<file path="src/rtl/branch_exec_unit_pkg.sv">
// Shared types for the branch execution unit: instruction class and compare op.
package branch_exec_unit_pkg;

    // Instruction class presented by the branch reservation station.
    typedef enum logic [1:0] {
        ITYPE_BRANCH = 2'd0,
        ITYPE_JAL    = 2'd1,
        ITYPE_JALR   = 2'd2,
        ITYPE_NONE   = 2'd3
    } inst_type_t;

    // Conditional branch compare op, encoded like the RISC-V funct3 field.
    typedef enum logic [2:0] {
        BR_BEQ  = 3'b000,
        BR_BNE  = 3'b001,
        BR_BLT  = 3'b100,
        BR_BGE  = 3'b101,
        BR_BLTU = 3'b110,
        BR_BGEU = 3'b111
    } branch_op_t;

    // Byte distance to the sequential next instruction.
    localparam int INST_BYTES = 4;

endpackage

</file>
<file path="src/rtl/branch_resolve.sv">
// Combinational branch resolution: condition, target, link, mispredict, misalign.
module branch_resolve
    import branch_exec_unit_pkg::*;
#(
    parameter int XLEN = 32
) (
    input  inst_type_t        inst_type,
    input  branch_op_t        branch_op,
    input  logic [XLEN-1:0]   rs1,
    input  logic [XLEN-1:0]   rs2,
    input  logic [XLEN-1:0]   pc,
    input  logic [XLEN-1:0]   imm,
    input  logic              pred_taken,
    input  logic [XLEN-1:0]   pred_target,
    output logic [XLEN-1:0]   target,
    output logic [XLEN-1:0]   link,
    output logic              mispredict,
    output logic              misalign
);

    logic            cond;
    logic            taken;
    logic [XLEN-1:0] pc_plus4;
    logic [XLEN-1:0] pc_plus_imm;
    logic [XLEN-1:0] jalr_sum;

    assign pc_plus4    = pc + XLEN'(INST_BYTES);
    assign pc_plus_imm = pc + imm;
    assign jalr_sum    = rs1 + imm;

    // Evaluate the compare op; undefined op encodings never take.
    always_comb begin
        // NOTE: every always_comb output gets a default before the case so no path leaves it unassigned (no latch).
        cond = 1'b0;
        case (branch_op)
            BR_BEQ:  cond = (rs1 == rs2);
            BR_BNE:  cond = (rs1 != rs2);
            BR_BLT:  cond = ($signed(rs1) <  $signed(rs2));
            BR_BGE:  cond = ($signed(rs1) >= $signed(rs2));
            BR_BLTU: cond = (rs1 <  rs2);
            BR_BGEU: cond = (rs1 >= rs2);
            default: cond = 1'b0;
        endcase
    end

    // Pick direction, resolved next PC and link value from the instruction class.
    always_comb begin
        taken  = 1'b0;
        target = pc_plus4;
        link   = '0;
        case (inst_type)
            ITYPE_BRANCH: begin
                taken = cond;
                if (cond) target = pc_plus_imm;
            end
            ITYPE_JAL: begin
                taken  = 1'b1;
                target = pc_plus_imm;
                link   = pc_plus4;
            end
            ITYPE_JALR: begin
                taken  = 1'b1;
                target = jalr_sum & ~XLEN'(1);
                link   = pc_plus4;
            end
            default: ;
        endcase
    end

    // A taken op must also match the predicted target to count as correct.
    assign mispredict = (taken != pred_taken) || (taken && (target != pred_target));
    assign misalign   = taken && target[1];

endmodule

</file>
<file path="src/rtl/branch_exec_unit.sv">
// Pipelined branch execution unit: resolve, hold, return on CDB, redirect, count.
module branch_exec_unit
    import branch_exec_unit_pkg::*;
#(
    parameter int XLEN   = 32,
    parameter int TAG_W  = 6,
    parameter int STAGES = 2,
    parameter int CNT_W  = 32
) (
    input  logic              clk,
    input  logic              rst_n,
    input  logic              flush,
    input  logic              issue_valid,
    output logic              issue_ready,
    input  logic [TAG_W-1:0]  issue_tag,
    input  inst_type_t        issue_inst_type,
    input  branch_op_t        issue_branch_op,
    input  logic [XLEN-1:0]   issue_rs1,
    input  logic [XLEN-1:0]   issue_rs2,
    input  logic [XLEN-1:0]   issue_pc,
    input  logic [XLEN-1:0]   issue_imm,
    input  logic              issue_pred_taken,
    input  logic [XLEN-1:0]   issue_pred_target,
    output logic              cdb_valid,
    input  logic              cdb_ready,
    output logic [TAG_W-1:0]  cdb_tag,
    output logic [XLEN-1:0]   cdb_data,
    output logic              cdb_misalign,
    output logic              redirect_valid,
    output logic [XLEN-1:0]   redirect_pc,
    output logic [TAG_W-1:0]  redirect_tag,
    output logic [CNT_W-1:0]  stat_resolved,
    output logic [CNT_W-1:0]  stat_mispred
);

    // Stage payload. The taken bit is already folded into target (resolved
    // next PC), mispredict and misalign, so it is not carried down the pipe.
    typedef struct packed {
        logic [TAG_W-1:0] tag;
        logic [XLEN-1:0]  target;
        logic [XLEN-1:0]  link;
        logic             mispredict;
        logic             misalign;
    } brx_entry_t;

    brx_entry_t      resolved;
    brx_entry_t      s1_entry;
    brx_entry_t      out_entry;
    logic            s1_valid;
    logic            s1_load;
    logic            out_valid;
    logic            issue_fire;
    logic            completion;
    logic [XLEN-1:0] r_target;
    logic [XLEN-1:0] r_link;
    logic            r_mispredict;
    logic            r_misalign;

    branch_resolve #(.XLEN(XLEN)) u_resolve (
        .inst_type   (issue_inst_type),
        .branch_op   (issue_branch_op),
        .rs1         (issue_rs1),
        .rs2         (issue_rs2),
        .pc          (issue_pc),
        .imm         (issue_imm),
        .pred_taken  (issue_pred_taken),
        .pred_target (issue_pred_target),
        .target      (r_target),
        .link        (r_link),
        .mispredict  (r_mispredict),
        .misalign    (r_misalign)
    );

    assign resolved = '{tag: issue_tag, target: r_target, link: r_link,
                        mispredict: r_mispredict, misalign: r_misalign};

    // Reset gates issue_ready so every output reads 0 while rst_n is low.
    assign issue_ready = rst_n && !flush && s1_load;
    assign issue_fire  = issue_valid && issue_ready;
    assign completion  = out_valid && cdb_ready;

    // Stage 1 captures the resolved op; flush drops it at the next edge.
    always_ff @(posedge clk or negedge rst_n) begin
        // NOTE: sequential state uses non-blocking assignments so every register samples pre-edge values.
        if (!rst_n) begin
            s1_valid <= 1'b0;
            // NOTE: payload registers are reset as well so all outputs read 0 in reset, not just the valid bits.
            s1_entry <= '0;
        end else begin
            if (flush)        s1_valid <= 1'b0;
            else if (s1_load) s1_valid <= issue_valid;
            if (issue_fire)   s1_entry <= resolved;
        end
    end

    generate
        if (STAGES == 1) begin : g_one_stage
            assign s1_load   = !s1_valid || cdb_ready;
            assign out_valid = s1_valid;
            assign out_entry = s1_entry;
        end else if (STAGES == 2) begin : g_two_stage
            logic       s2_valid;
            logic       s2_load;
            brx_entry_t s2_entry;

            assign s2_load   = !s2_valid || cdb_ready;
            assign s1_load   = !s1_valid || s2_load;
            assign out_valid = s2_valid;
            assign out_entry = s2_entry;

            // Stage 2 is a pure holding register in front of the CDB.
            always_ff @(posedge clk or negedge rst_n) begin
                if (!rst_n) begin
                    s2_valid <= 1'b0;
                    s2_entry <= '0;
                end else begin
                    if (flush)        s2_valid <= 1'b0;
                    else if (s2_load) s2_valid <= s1_valid;
                    if (s2_load && s1_valid) s2_entry <= s1_entry;
                end
            end
        end else begin : g_bad_stages
            $error("branch_exec_unit: STAGES must be 1 or 2");
        end
    endgenerate

    assign cdb_valid      = out_valid;
    assign cdb_tag        = out_entry.tag;
    assign cdb_data       = out_entry.link;
    assign cdb_misalign   = out_entry.misalign;
    assign redirect_valid = completion && out_entry.mispredict && !flush;
    assign redirect_pc    = out_entry.target;
    assign redirect_tag   = out_entry.tag;

    // Saturating statistics, bumped on every completed CDB handshake.
    always_ff @(posedge clk or negedge rst_n) begin
        if (!rst_n) begin
            stat_resolved <= '0;
            stat_mispred  <= '0;
        end else if (completion) begin
            if (stat_resolved != '1) stat_resolved <= stat_resolved + CNT_W'(1);
            if (out_entry.mispredict && (stat_mispred != '1))
                stat_mispred <= stat_mispred + CNT_W'(1);
        end
    end

endmodule

</file>
<file path="config.mk">
export PLATFORM = ihp-sg13g2
export DESIGN_NAME = branch_exec_unit
export DESIGN_NICKNAME = d
export VERILOG_FILES = /design/src/rtl/branch_exec_unit_pkg.sv /design/src/rtl/branch_resolve.sv /design/src/rtl/branch_exec_unit.sv
export SDC_FILE = /design/constraint.sdc
export NUM_CORES = 1
export LEC_CHECK = 0
export ABC_CLOCK_PERIOD_IN_PS = 2800
export BUFFER_PORTS_ARGS = -buffer_cell sg13g2_buf_4
export CAP_MARGIN = 30
export CORE_ASPECT_RATIO = 0.8
export CORE_MARGIN = 20
export CORE_UTILIZATION = 45
export CTS_BUF_LIST = sg13g2_buf_8
export DETAILED_ROUTE_END_ITERATION = 10
export PLACE_DENSITY = 0.69
export SYNTH_ARGS = -nofsm -noshare
export SYNTH_HDL_FRONTEND = slang
export SYNTH_SLANG_ARGS = --single-unit
export TNS_END_PERCENT = 5
</file>
<file path="constraint.sdc">
create_clock -name clk -period 2.8 [get_ports clk]
set_input_delay 0.28 -clock clk [delete_from_list [all_inputs] [get_ports clk]]
set_output_delay 0.28 -clock clk [all_outputs]
set_load 0.03 [all_outputs]
</file>
# Word level (Yosys, flattened, before mapping)

Cells that the tools add are included.

Output and inout bits: 144
Flip-flop bits (word level): 210
Logic and storage cells: 68

Equal/unequal tests: 13
Reductions and logical operators: 23
Add/sub/neg operators: 5
Mux-type cells: 9
Order comparisons: 4

Operator list:

| cell                  | count |
|---|---|
| $pmux 32 s3           | 1 |
| $add 32x1->32 const B | 2 |
| $add 32x32->32        | 2 |
| $ge 32x32->1          | 2 |
| $lt 32x32->1          | 2 |
| $mux 32               | 2 |
| $ne 32x32->1          | 2 |
| $ne 32x32->1 const B  | 2 |
| $add 32x3->32 const B | 1 |
| $eq 32x32->1          | 1 |
| $eq 3x3->1 const B    | 4 |
| $logic_and 1x1->1     | 10 |
| $pmux 1 s6            | 1 |
| $mux 1                | 4 |
| $reduce_and 2->1      | 2 |
| $reduce_bool 2->1     | 2 |
| $eq 3x1->1 const B    | 1 |
| $logic_not 1->1       | 3 |
| $logic_not 3->1       | 1 |
| $logic_or 1x1->1      | 3 |
| $eq 2x1->1 const B    | 1 |
| $eq 2x2->1 const B    | 1 |
| $logic_not 2->1       | 1 |
| $pmux 1 s2            | 1 |
| 2 further kinds       | 2 |

# Depth between registers and ports, before layout

Gate-level depths: netlist of the first run.

Word-level depth: 7
Gate-level depth with buffers: 22

# By module

From an unflattened synthesis of the first run, not the netlist that was laid out.

Cell total of the unflattened synthesis: 2,063
Area, all modules: 29,987.4 um2

Modules (own cells, without submodules):

| module           | cells an instance | times used | seq. area each (um2) | area each (um2) |
|---|---|---|---|---|
| branch_exec_unit | 704               | 1          | 10,287.6             | 16,313.2 |
| branch_resolve   | 1,359             | 1          | 0.0                  | 13,674.2 |

# Worst setup path after synthesis of the first run

OpenSTA, ideal clock, no wires.

Path type: input to register
From: input issue_rs1[14]
To: register s1_entry[1] (netlist name)
Cell stages on the path: 19
Data arrival time: 2,633 ps
Setup slack: 45 ps
Buffers on the path: 4
Library setup time: 122 ps
Cell sequence: buf_16 -> xnor2_1 -> nand4_1 -> or4_1 -> or4_1 -> buf_4 -> o21ai_1 -> a21oi_2 -> o21ai_1 -> and3_1 -> buf_8 -> nand2_2 -> buf_4 -> a221oi_1 -> xnor2_1 -> nor4_1 -> nand4_1 -> nor4_2 -> nor3_1

Cells in the longest elaborated chain, start to end: 7

RTL lines:

| item                                       | RTL line               | text |
|---|---|---|
| from (decl)                                | branch_exec_unit.sv:18 | `input logic [XLEN-1:0] issue_rs1,` |
| $ge 32x32->1, or another cell as far along | branch_resolve.sv:41   | `BR_BGEU: cond = (rs1 >= rs2);` |
| $pmux 1 s6                                 | branch_resolve.sv:35   | `case (branch_op)` |
| $mux 32                                    | branch_resolve.sv:54   | `if (cond) target = pc_plus_imm;` |
| $pmux 32 s3                                | branch_resolve.sv:51   | `case (inst_type)` |
| $ne 32x32->1                               | branch_resolve.sv:71   | `assign mispredict = (taken != pred_taken) \|\| (taken && (target != pred_target));` |
| $logic_and 1x1->1                          | branch_resolve.sv:71   |  |
| $logic_or 1x1->1 (*)                       | branch_resolve.sv:71   |  |
| to (signal assigned)                       | branch_exec_unit.sv:92 | `if (issue_fire) s1_entry <= resolved;` |
| to (decl)                                  | branch_exec_unit.sv:47 | `brx_entry_t s1_entry;` |

Mark *: on every way between the ends. The rest lies on a longest branch, timed or not.
A chain may end at the register's enable or synchronous reset.

# Final worst setup path of the first run

From: input issue_rs2[22]
To: register s1_entry[1] (netlist name)

Cells in the longest elaborated chain, start to end: 7

RTL lines:

| item                                       | RTL line               | text |
|---|---|---|
| from (decl)                                | branch_exec_unit.sv:19 | `input logic [XLEN-1:0] issue_rs2,` |
| $ge 32x32->1, or another cell as far along | branch_resolve.sv:41   |  |
| $pmux 1 s6 (*)                             | branch_resolve.sv:35   |  |
| $mux 32                                    | branch_resolve.sv:54   |  |
| $pmux 32 s3                                | branch_resolve.sv:51   |  |
| $ne 32x32->1                               | branch_resolve.sv:71   |  |
| $logic_and 1x1->1                          | branch_resolve.sv:71   |  |
| $logic_or 1x1->1 (*)                       | branch_resolve.sv:71   |  |

Marks and branches as above.

==> results.json, run 1 <==
{
  "status": "complete, but fails checks",
  "violations": "setup timing",
  "clk_latency_ps": 270,
  "synth_cells": 2136,
  "avgSynthCellArea_um2": 14.0,
  "drc_errors": 0,
  "hold_viol_final": 0,
  "crit_arrival_ps": 3020,
  "fp.dieH_um": 271,
  "yosysWarnings": 1,
  "place_ws_ps": -359,
  "drv_fanout": 0,
  "start_kind": "input port",
  "yosysMostFrequentCell": "buf_1",
  "fin_area_um2": 36400,
  "diodes": 0,
  "ant_nets": 0,
  "dpl.hpwl_mm": 66.2,
  "synthTopCellsByCount": "228 x buf_1, 210 x dfrbpq_1, 190 x nand2_1",
  "path_class": "in2reg",
  "worst_path_most_repeated_cell": "a221oi_1",
  "period_needed_ps": 2880,
  "critPathMaxFanout": 5,
  "slew_headroom_pct": 82.5,
  "setup_viol": 1,
  "firstDrtPassIters": 5,
  "gp_congestion": 0.567,
  "track_usage_pct": 11.0,
  "antenna_found_initial": 0,
  "synth_cell_type_count": 36,
  "grt_max_degree": 9,
  "irDropWorstVdd_v": 0.00566,
  "ys_ff_latch": 210,
  "coreArea_um2": 65300,
  "well_tap_count": 0,
  "clkSinkCount": 210,
  "die_w_um": 328,
  "fp.dieArea_um2": 88900,
  "final_util_pct": 55.8,
  "yosys-top-cells-area": "dfrbpq_1 34%, xnor2_1 7.6%, mux2_1 5.6%",
  "crit_path_max_incr_delay_ps": 260,
  "cts_tree": "done",
  "start_util_pct": 45.8,
  "post_route_cells_drive_above_1_share_pct": 17.0,
  "viasPerCell": 6.13,
  "grt_pass1_vias": 16300,
  "p_leak_nw": 2040,
  "rows": 60,
  "setup-tns-final_ps": -78.2,
  "rsz0062_at_grt": "true",
  "grt_first_pass_wirelength_mm": 115,
  "routed_wirelength_mm": 77.2,
  "synth_top_area_share_pct": 34.4,
  "drv_cap": 0,
  "layout_setup_ws_ps": -78.2,
  "clockBufferDepth": 3,
  "synth_area_leader_cell": "dfrbpq_1",
  "clockRootBuffer": "buf_8",
  "crit_slowest_cell": "nand4_1",
  "yosysSeqAreaShare_pct": 34.4,
  "synthFlopType": "dfrbpq_1",
  "final_nets": 2815,
  "syn-cell-area_um2": 29900,
  "cts.clk_slew.worst_paths_ps": 30,
  "cp-end-kind": "flip-flop",
  "cts_htree_levels": 2,
  "period_share_pct": 103,
  "slew_violations": 0,
  "io_pins": 321,
  "placed_area_um2": 35100,
  "worst_slew_pin_slew_ps": 439,
  "whs_ps": 145,
  "ctsHoldBuffers": 0,
  "wl_per_cell_um": 29.2,
  "hold_class": "in2reg",
  "port_buffers": 320,
  "fmax_ghz": 0.347,
  "grt_overflow": 0,
  "syn_nets": 2313,
  "crit_required_ps": 2940,
  "cp_cell_sequence": "buf_4 -> nor2b_2 -> o21ai_1 -> nor4_2 -> a221oi_1 -> a221oi_1 -> nand4_1 -> a221oi_1 -> buf_2 -> buf_1 -> mux2_2 -> a221oi_1 -> a221oi_1 -> or3_1 -> a221oi_1 -> nand4_1 -> nor4_2 -> nor3_2",
  "cts_buffers": 32,
  "clock_skew_ps": 9.01,
  "dr_total_vias": 16200,
  "synthToLayoutAreaGrowth_pct": 21.7,
  "cellPowerDensity_nw_per_um2": 252,
  "first_iter_violations": 901
}
## flip-flops by register name (all words and copies together) (netlist names)
register / cells
cdb_tag: 6
g_two_stage.s2_entry: 1
cdb_valid: 1
stat_mispred: 32
stat_resolved: 32
cdb_misalign: 1
s1_entry: 72
redirect_pc: 32
s1_valid: 1
cdb_data: 32
## final cells by class
type / instances / area [µm²]
Timing Repair Buffer: 775 / 8290
Clock buffer: 33 / 778
Clock inverter: 2 / 18.1
Sequential cell: 210 / 10300
Fill cell: 3633 / 28900
Multi-Input combinational cell: 1527 / 16600
Inverter: 92 / 503
## cell usage in the layout (no fill, tap or decap), types with 2 or more instances in the layout
cell | Yosys | final
buf_1 | 228 | 403
buf_4 | 24 | 321
dfrbpq_1 | 210 | 210
nand2_1 | 190 | 190
o21ai_1 | 169 | 169
xnor2_1 | 157 | 157
nor2_1 | 144 | 143
a21oi_1 | 105 | 101
nand3_1 | 94 | 94
inv_1 | 92 | 91
mux2_1 | 93 | 91
xor2_1 | 69 | 69
a221oi_1 | 58 | 58
nand2b_1 | 56 | 56
nor3_1 | 54 | 49
and2_1 | 43 | 42
buf_8 | 10 | 42
nor2b_1 | 41 | 41
buf_2 | 42 | 39
nand4_1 | 38 | 38
a21o_1 | 35 | 35
a22oi_1 | 30 | 30
or2_1 | 26 | 26
nor4_1 | 32 | 23
and3_1 | 20 | 19
nand3b_1 | 18 | 18
nor4_2 | 7 | 16
or3_1 | 14 | 14
and4_1 | 13 | 12
or4_1 | 12 | 12
nor3_2 | 3 | 8
a21oi_2 | 2 | 6
buf_16 | 3 | 3
inv_2 | 0 | 2
nand2_2 | 2 | 2
mux2_2 | 0 | 2
## path summary, 6_finish.rpt
| check | from | endpoint | slack, ps | cells past startpoint |
|---|---|---|---|---|
| min reg2reg | s1_entry[45] | s1_entry[45] | 280 | 2 |
| max reg2reg | cdb_valid | s1_entry[1] | 500 | 15 |
| min in group asynchronous | rst_n | stat_resolved[8] | 230 | 1 |
| min | flush | cdb_valid | 150 | 2 |
| max in group asynchronous | rst_n | s1_entry[62] | 930 | 8 |
| max | issue_rs2[22] | s1_entry[1] | -80 | 18 |
## cell families (layout without fill, tap and decap cells)
family / Yosys count / count (layout) / share of synthesized area (%)
and+or+nand+nor: 809 / 809 / 24.4
buffers and inverters: 399 / 902 / 10.9
muxes: 93 / 93 / 5.63
AOI/OAI and AO/OA: 399 / 399 / 13.8
DFF: 210 / 210 / 34.4
xor gates and xnor gates: 226 / 226 / 11.0
## through the flow
step                      power (mW)  cells
after floorplan                 6.54   2136
after global placement          7.54   2578
after detailed placement        7.60   2578
after CTS                       9.18   2619
after global routing            9.57   2639
final                           9.19   2639
## repair_timing
| item | in CTS | in global routing |
|---|---|---|
| setup buffers | 6 | 21 |
| pin swaps | 11 | 41 |
| gates resized for setup | 8 | 39 |
| endpoints found under the setup margin | 1 | 1 |
## routing by layer
layer | up-vias | GRT usage (%) | wire length, µm
Metal5 | - | 0 | 57
Metal3 | 452 | 19.7 | 38200
Metal2 | 7373 | 24.5 | 36200
Metal4 | 6 | 0.207 | 2660
Metal1 | 8334 | - | -
## where the power goes
group	switching [mW]	total (mW)	internal, mW
Clock	0.721	1.60	0.873
Combinational	1.38	2.59	1.21
Sequential	0.239	5.01	4.77
Total	2.34	9.19	6.85
## worst max-delay path, delay by kind of cell
family | cells | cell delay (ps)
buf+inv | 3 | 310
compound gates | 7 | 1090
simple gates | 7 | 1090
mux | 1 | 230
(Power assumes the default switching activity.)
==> run 2, diff against run 1 <==
Settings changed: RECOVER_POWER set to 50.
==> run 2 against run 1 <==
Effect of this change:
- the run still ends with setup timing unresolved
- sequential share of layout area up 0.83 points
- count of clock-buffer cells in the layout unchanged
- global-route usage unchanged
- worst setup slack better by 12 ps
- die area unchanged
- utilization is 1.6 points lower
- final area is 2.8% lower
- clock skew decreased by 1.4 ps
- power shrank 2.6%
- register-to-register slack hardly changed
- combinational power shrank 8.5%
- critical endpoint unchanged
==> results.json, run 2 (synthesis gave the netlist of run 1 again) <==
{
  "status": "complete, but fails checks",
  "violations": "setup timing",
  "io_pins": 321,
  "timing.rr.end": "s1_entry[1]",
  "cts_buffers": 32,
  "clkSinkCount": 210,
  "irDropWorstVdd_v": 0.00570,
  "final_util_pct": 54.2,
  "final_nets": 2815,
  "p_leak_nw": 2070,
  "clk_latency_ps": 270,
  "ant_nets": 0,
  "p_switching_mw": 2.32,
  "viasPerCell": 6.15,
  "cellPowerDensity_nw_per_um2": 253,
  "antenna_found_initial": 0,
  "nFillCells": 3746,
  "layout_commonest_cell": "buf_1",
  "post_route_cells_drive_above_1_share_pct": 11.6,
  "layout_setup_ws_ps": -66.0,
  "largest_reg_flops": 72,
  "hold_viol_final": 0,
  "grt_first_pass_wirelength_mm": 115,
  "path_class": "in2reg",
  "coreArea_um2": 65300,
  "cts_tree": "done",
  "multiInputGateArea_um2": 16600,
  "grt_overflow": 0,
  "diodes": 0,
  "setup-tns-final_ps": -66.0,
  "dpl.hpwl_mm": 66.2,
  "crit_required_ps": 2950,
  "reg2reg_from": "cdb_valid",
  "start_kind": "input port",
  "clockBufferDepth": 3,
  "slew_violations": 0,
  "r2r_cells": 15,
  "gp_congestion": 0.567,
  "finalPower_mw": 8.95,
  "fp.dieArea_um2": 88900,
  "power_frac_comb_pct": 26.4,
  "hold_start": "flush",
  "cp-end-kind": "flip-flop",
  "firstDrtPassIters": 5,
  "hold_depth": 2,
  "routed_wirelength_mm": 77.0,
  "well_tap_count": 0,
  "setup_viol": 1,
  "rsz0062_at_grt": "true",
  "power_frac_clock_pct": 17.8,
  "drc_errors": 0,
  "internal-power_mw": 6.63,
  "period_share_pct": 102,
  "die_w_um": 328,
  "dr_total_vias": 16200,
  "worst_slew_pin_slew_ps": 437,
  "drv_cap": 0,
  "wl_per_cell_um": 29.2,
  "sw_frac_of_total_pct": 25.9,
  "crit_arrival_ps": 3010,
  "start_util_pct": 45.8,
  "port_buffers": 320,
  "hold_class": "in2reg",
  "fp.dieH_um": 271,
  "grt_max_degree": 9,
  "r2r_slack_ps": 490,
  "slew_headroom_pct": 82.6,
  "clock_skew_ps": 7.63,
  "hold-path-endpoint": "cdb_valid",
  "cts_htree_levels": 2,
  "rows": 60,
  "mostFrequentLayoutCells": "546 x buf_1, 210 x dfrbpq_1, 190 x nand2_1",
  "seqPwrFrac_pct": 55.7,
  "track_usage_pct": 11.0,
  "fmax_ghz": 0.349,
  "drv_fanout": 0,
  "period_needed_ps": 2870,
  "clockRootBuffer": "buf_8",
  "first_iter_violations": 900,
  "grt_pass1_vias": 16300,
  "cts.clk_slew.worst_paths_ps": 30,
  "synthToLayoutAreaGrowth_pct": 18.2,
  "ctsHoldBuffers": 0,
  "critPathMaxFanout": 5,
  "seqCellArea_um2": 10300,
  "top_register": "s1_entry"
}
[run 2: final cells by class]
| cell class | instances | area share, % |
|---|---|---|
| Clock buffer | 33 | 2.20 |
| Clock inverter | 2 | 0.0512 |
| Inverter | 92 | 1.42 |
| Multi-Input combinational cell | 1527 | 46.8 |
| Sequential cell | 210 | 29.1 |
| Timing Repair Buffer | 775 | 20.5 |
[run 2: what timing repair did]
item	in CTS	in global routing
setup buffers	6	21
endpoints found under the setup margin	1	1
pin swaps	11	41
gates resized for setup	8	39
endpoints found under the hold margin	0	0
[run 2: worst max-delay path, stage by stage]
cell      delay, ps
buf_4            70
nor2b_2         100
o21ai_1         100
nor4_2          130
a221oi_1        110
a221oi_1        170
nand4_1         260
a221oi_1        220
buf_2           150
buf_1            90
mux2_2          230
buf_8           100
a221oi_1        250
nand2b_2         80
a221oi_1        230
nand4_1         180
nor4_2          180
nor3_2           60
[run 2: how the worst max path moves through the flow]
stage / slack (ps) / from / endpoint / depth (start not counted)
global placement: -310 / issue_rs2[22] / s1_entry[1] / 22
detailed placement: -360 / issue_rs2[22] / s1_entry[1] / 21
floorplan: 50 / issue_rs1[14] / s1_entry[1] / 19
global route: -220 / issue_rs1[11] / s1_entry[1] / 23
CTS: 0.6 / issue_rs1[14] / s1_entry[1] / 18
finish: -70 / issue_rs2[22] / s1_entry[1] / 18
[run 2: power by group through the flow]
stage	combinational (mW)	sequential [mW]	clock (mW)
after floorplan	1.55	4.99	0
after global placement	2.50	5.05	0
after detailed placement	2.54	5.06	0
after CTS	2.55	5.02	1.61
after global routing	2.57	5.04	1.72
final	2.37	4.99	1.60
[run 2: per-layer routing]
layer   share of wire (%)  up-vias  wire (µm)  GRT usage (%)
Metal1                  -     8336          -              -
Metal3                 49      457      38000           19.7
Metal2                 47     7444      36200           24.5
Metal5             0.0065        -          5              0
Metal4                3.7        4       2810          0.207
[run 2: through the flow]
| step | cell area, µm² | hold slack (ps) | std cells | worst slack (ps) |
|---|---|---|---|---|
| final | 35400 | 147 | 2639 | -66.0 |
| after floorplan | 29900 | 260 | 2136 | 45.4 |
| after global placement | 35100 | 274 | 2578 | -307 |
| after global routing | 35400 | 119 | 2639 | -219 |
| after detailed placement | 35100 | 278 | 2578 | -359 |
| after CTS | 36000 | 128 | 2619 | 0.615 |
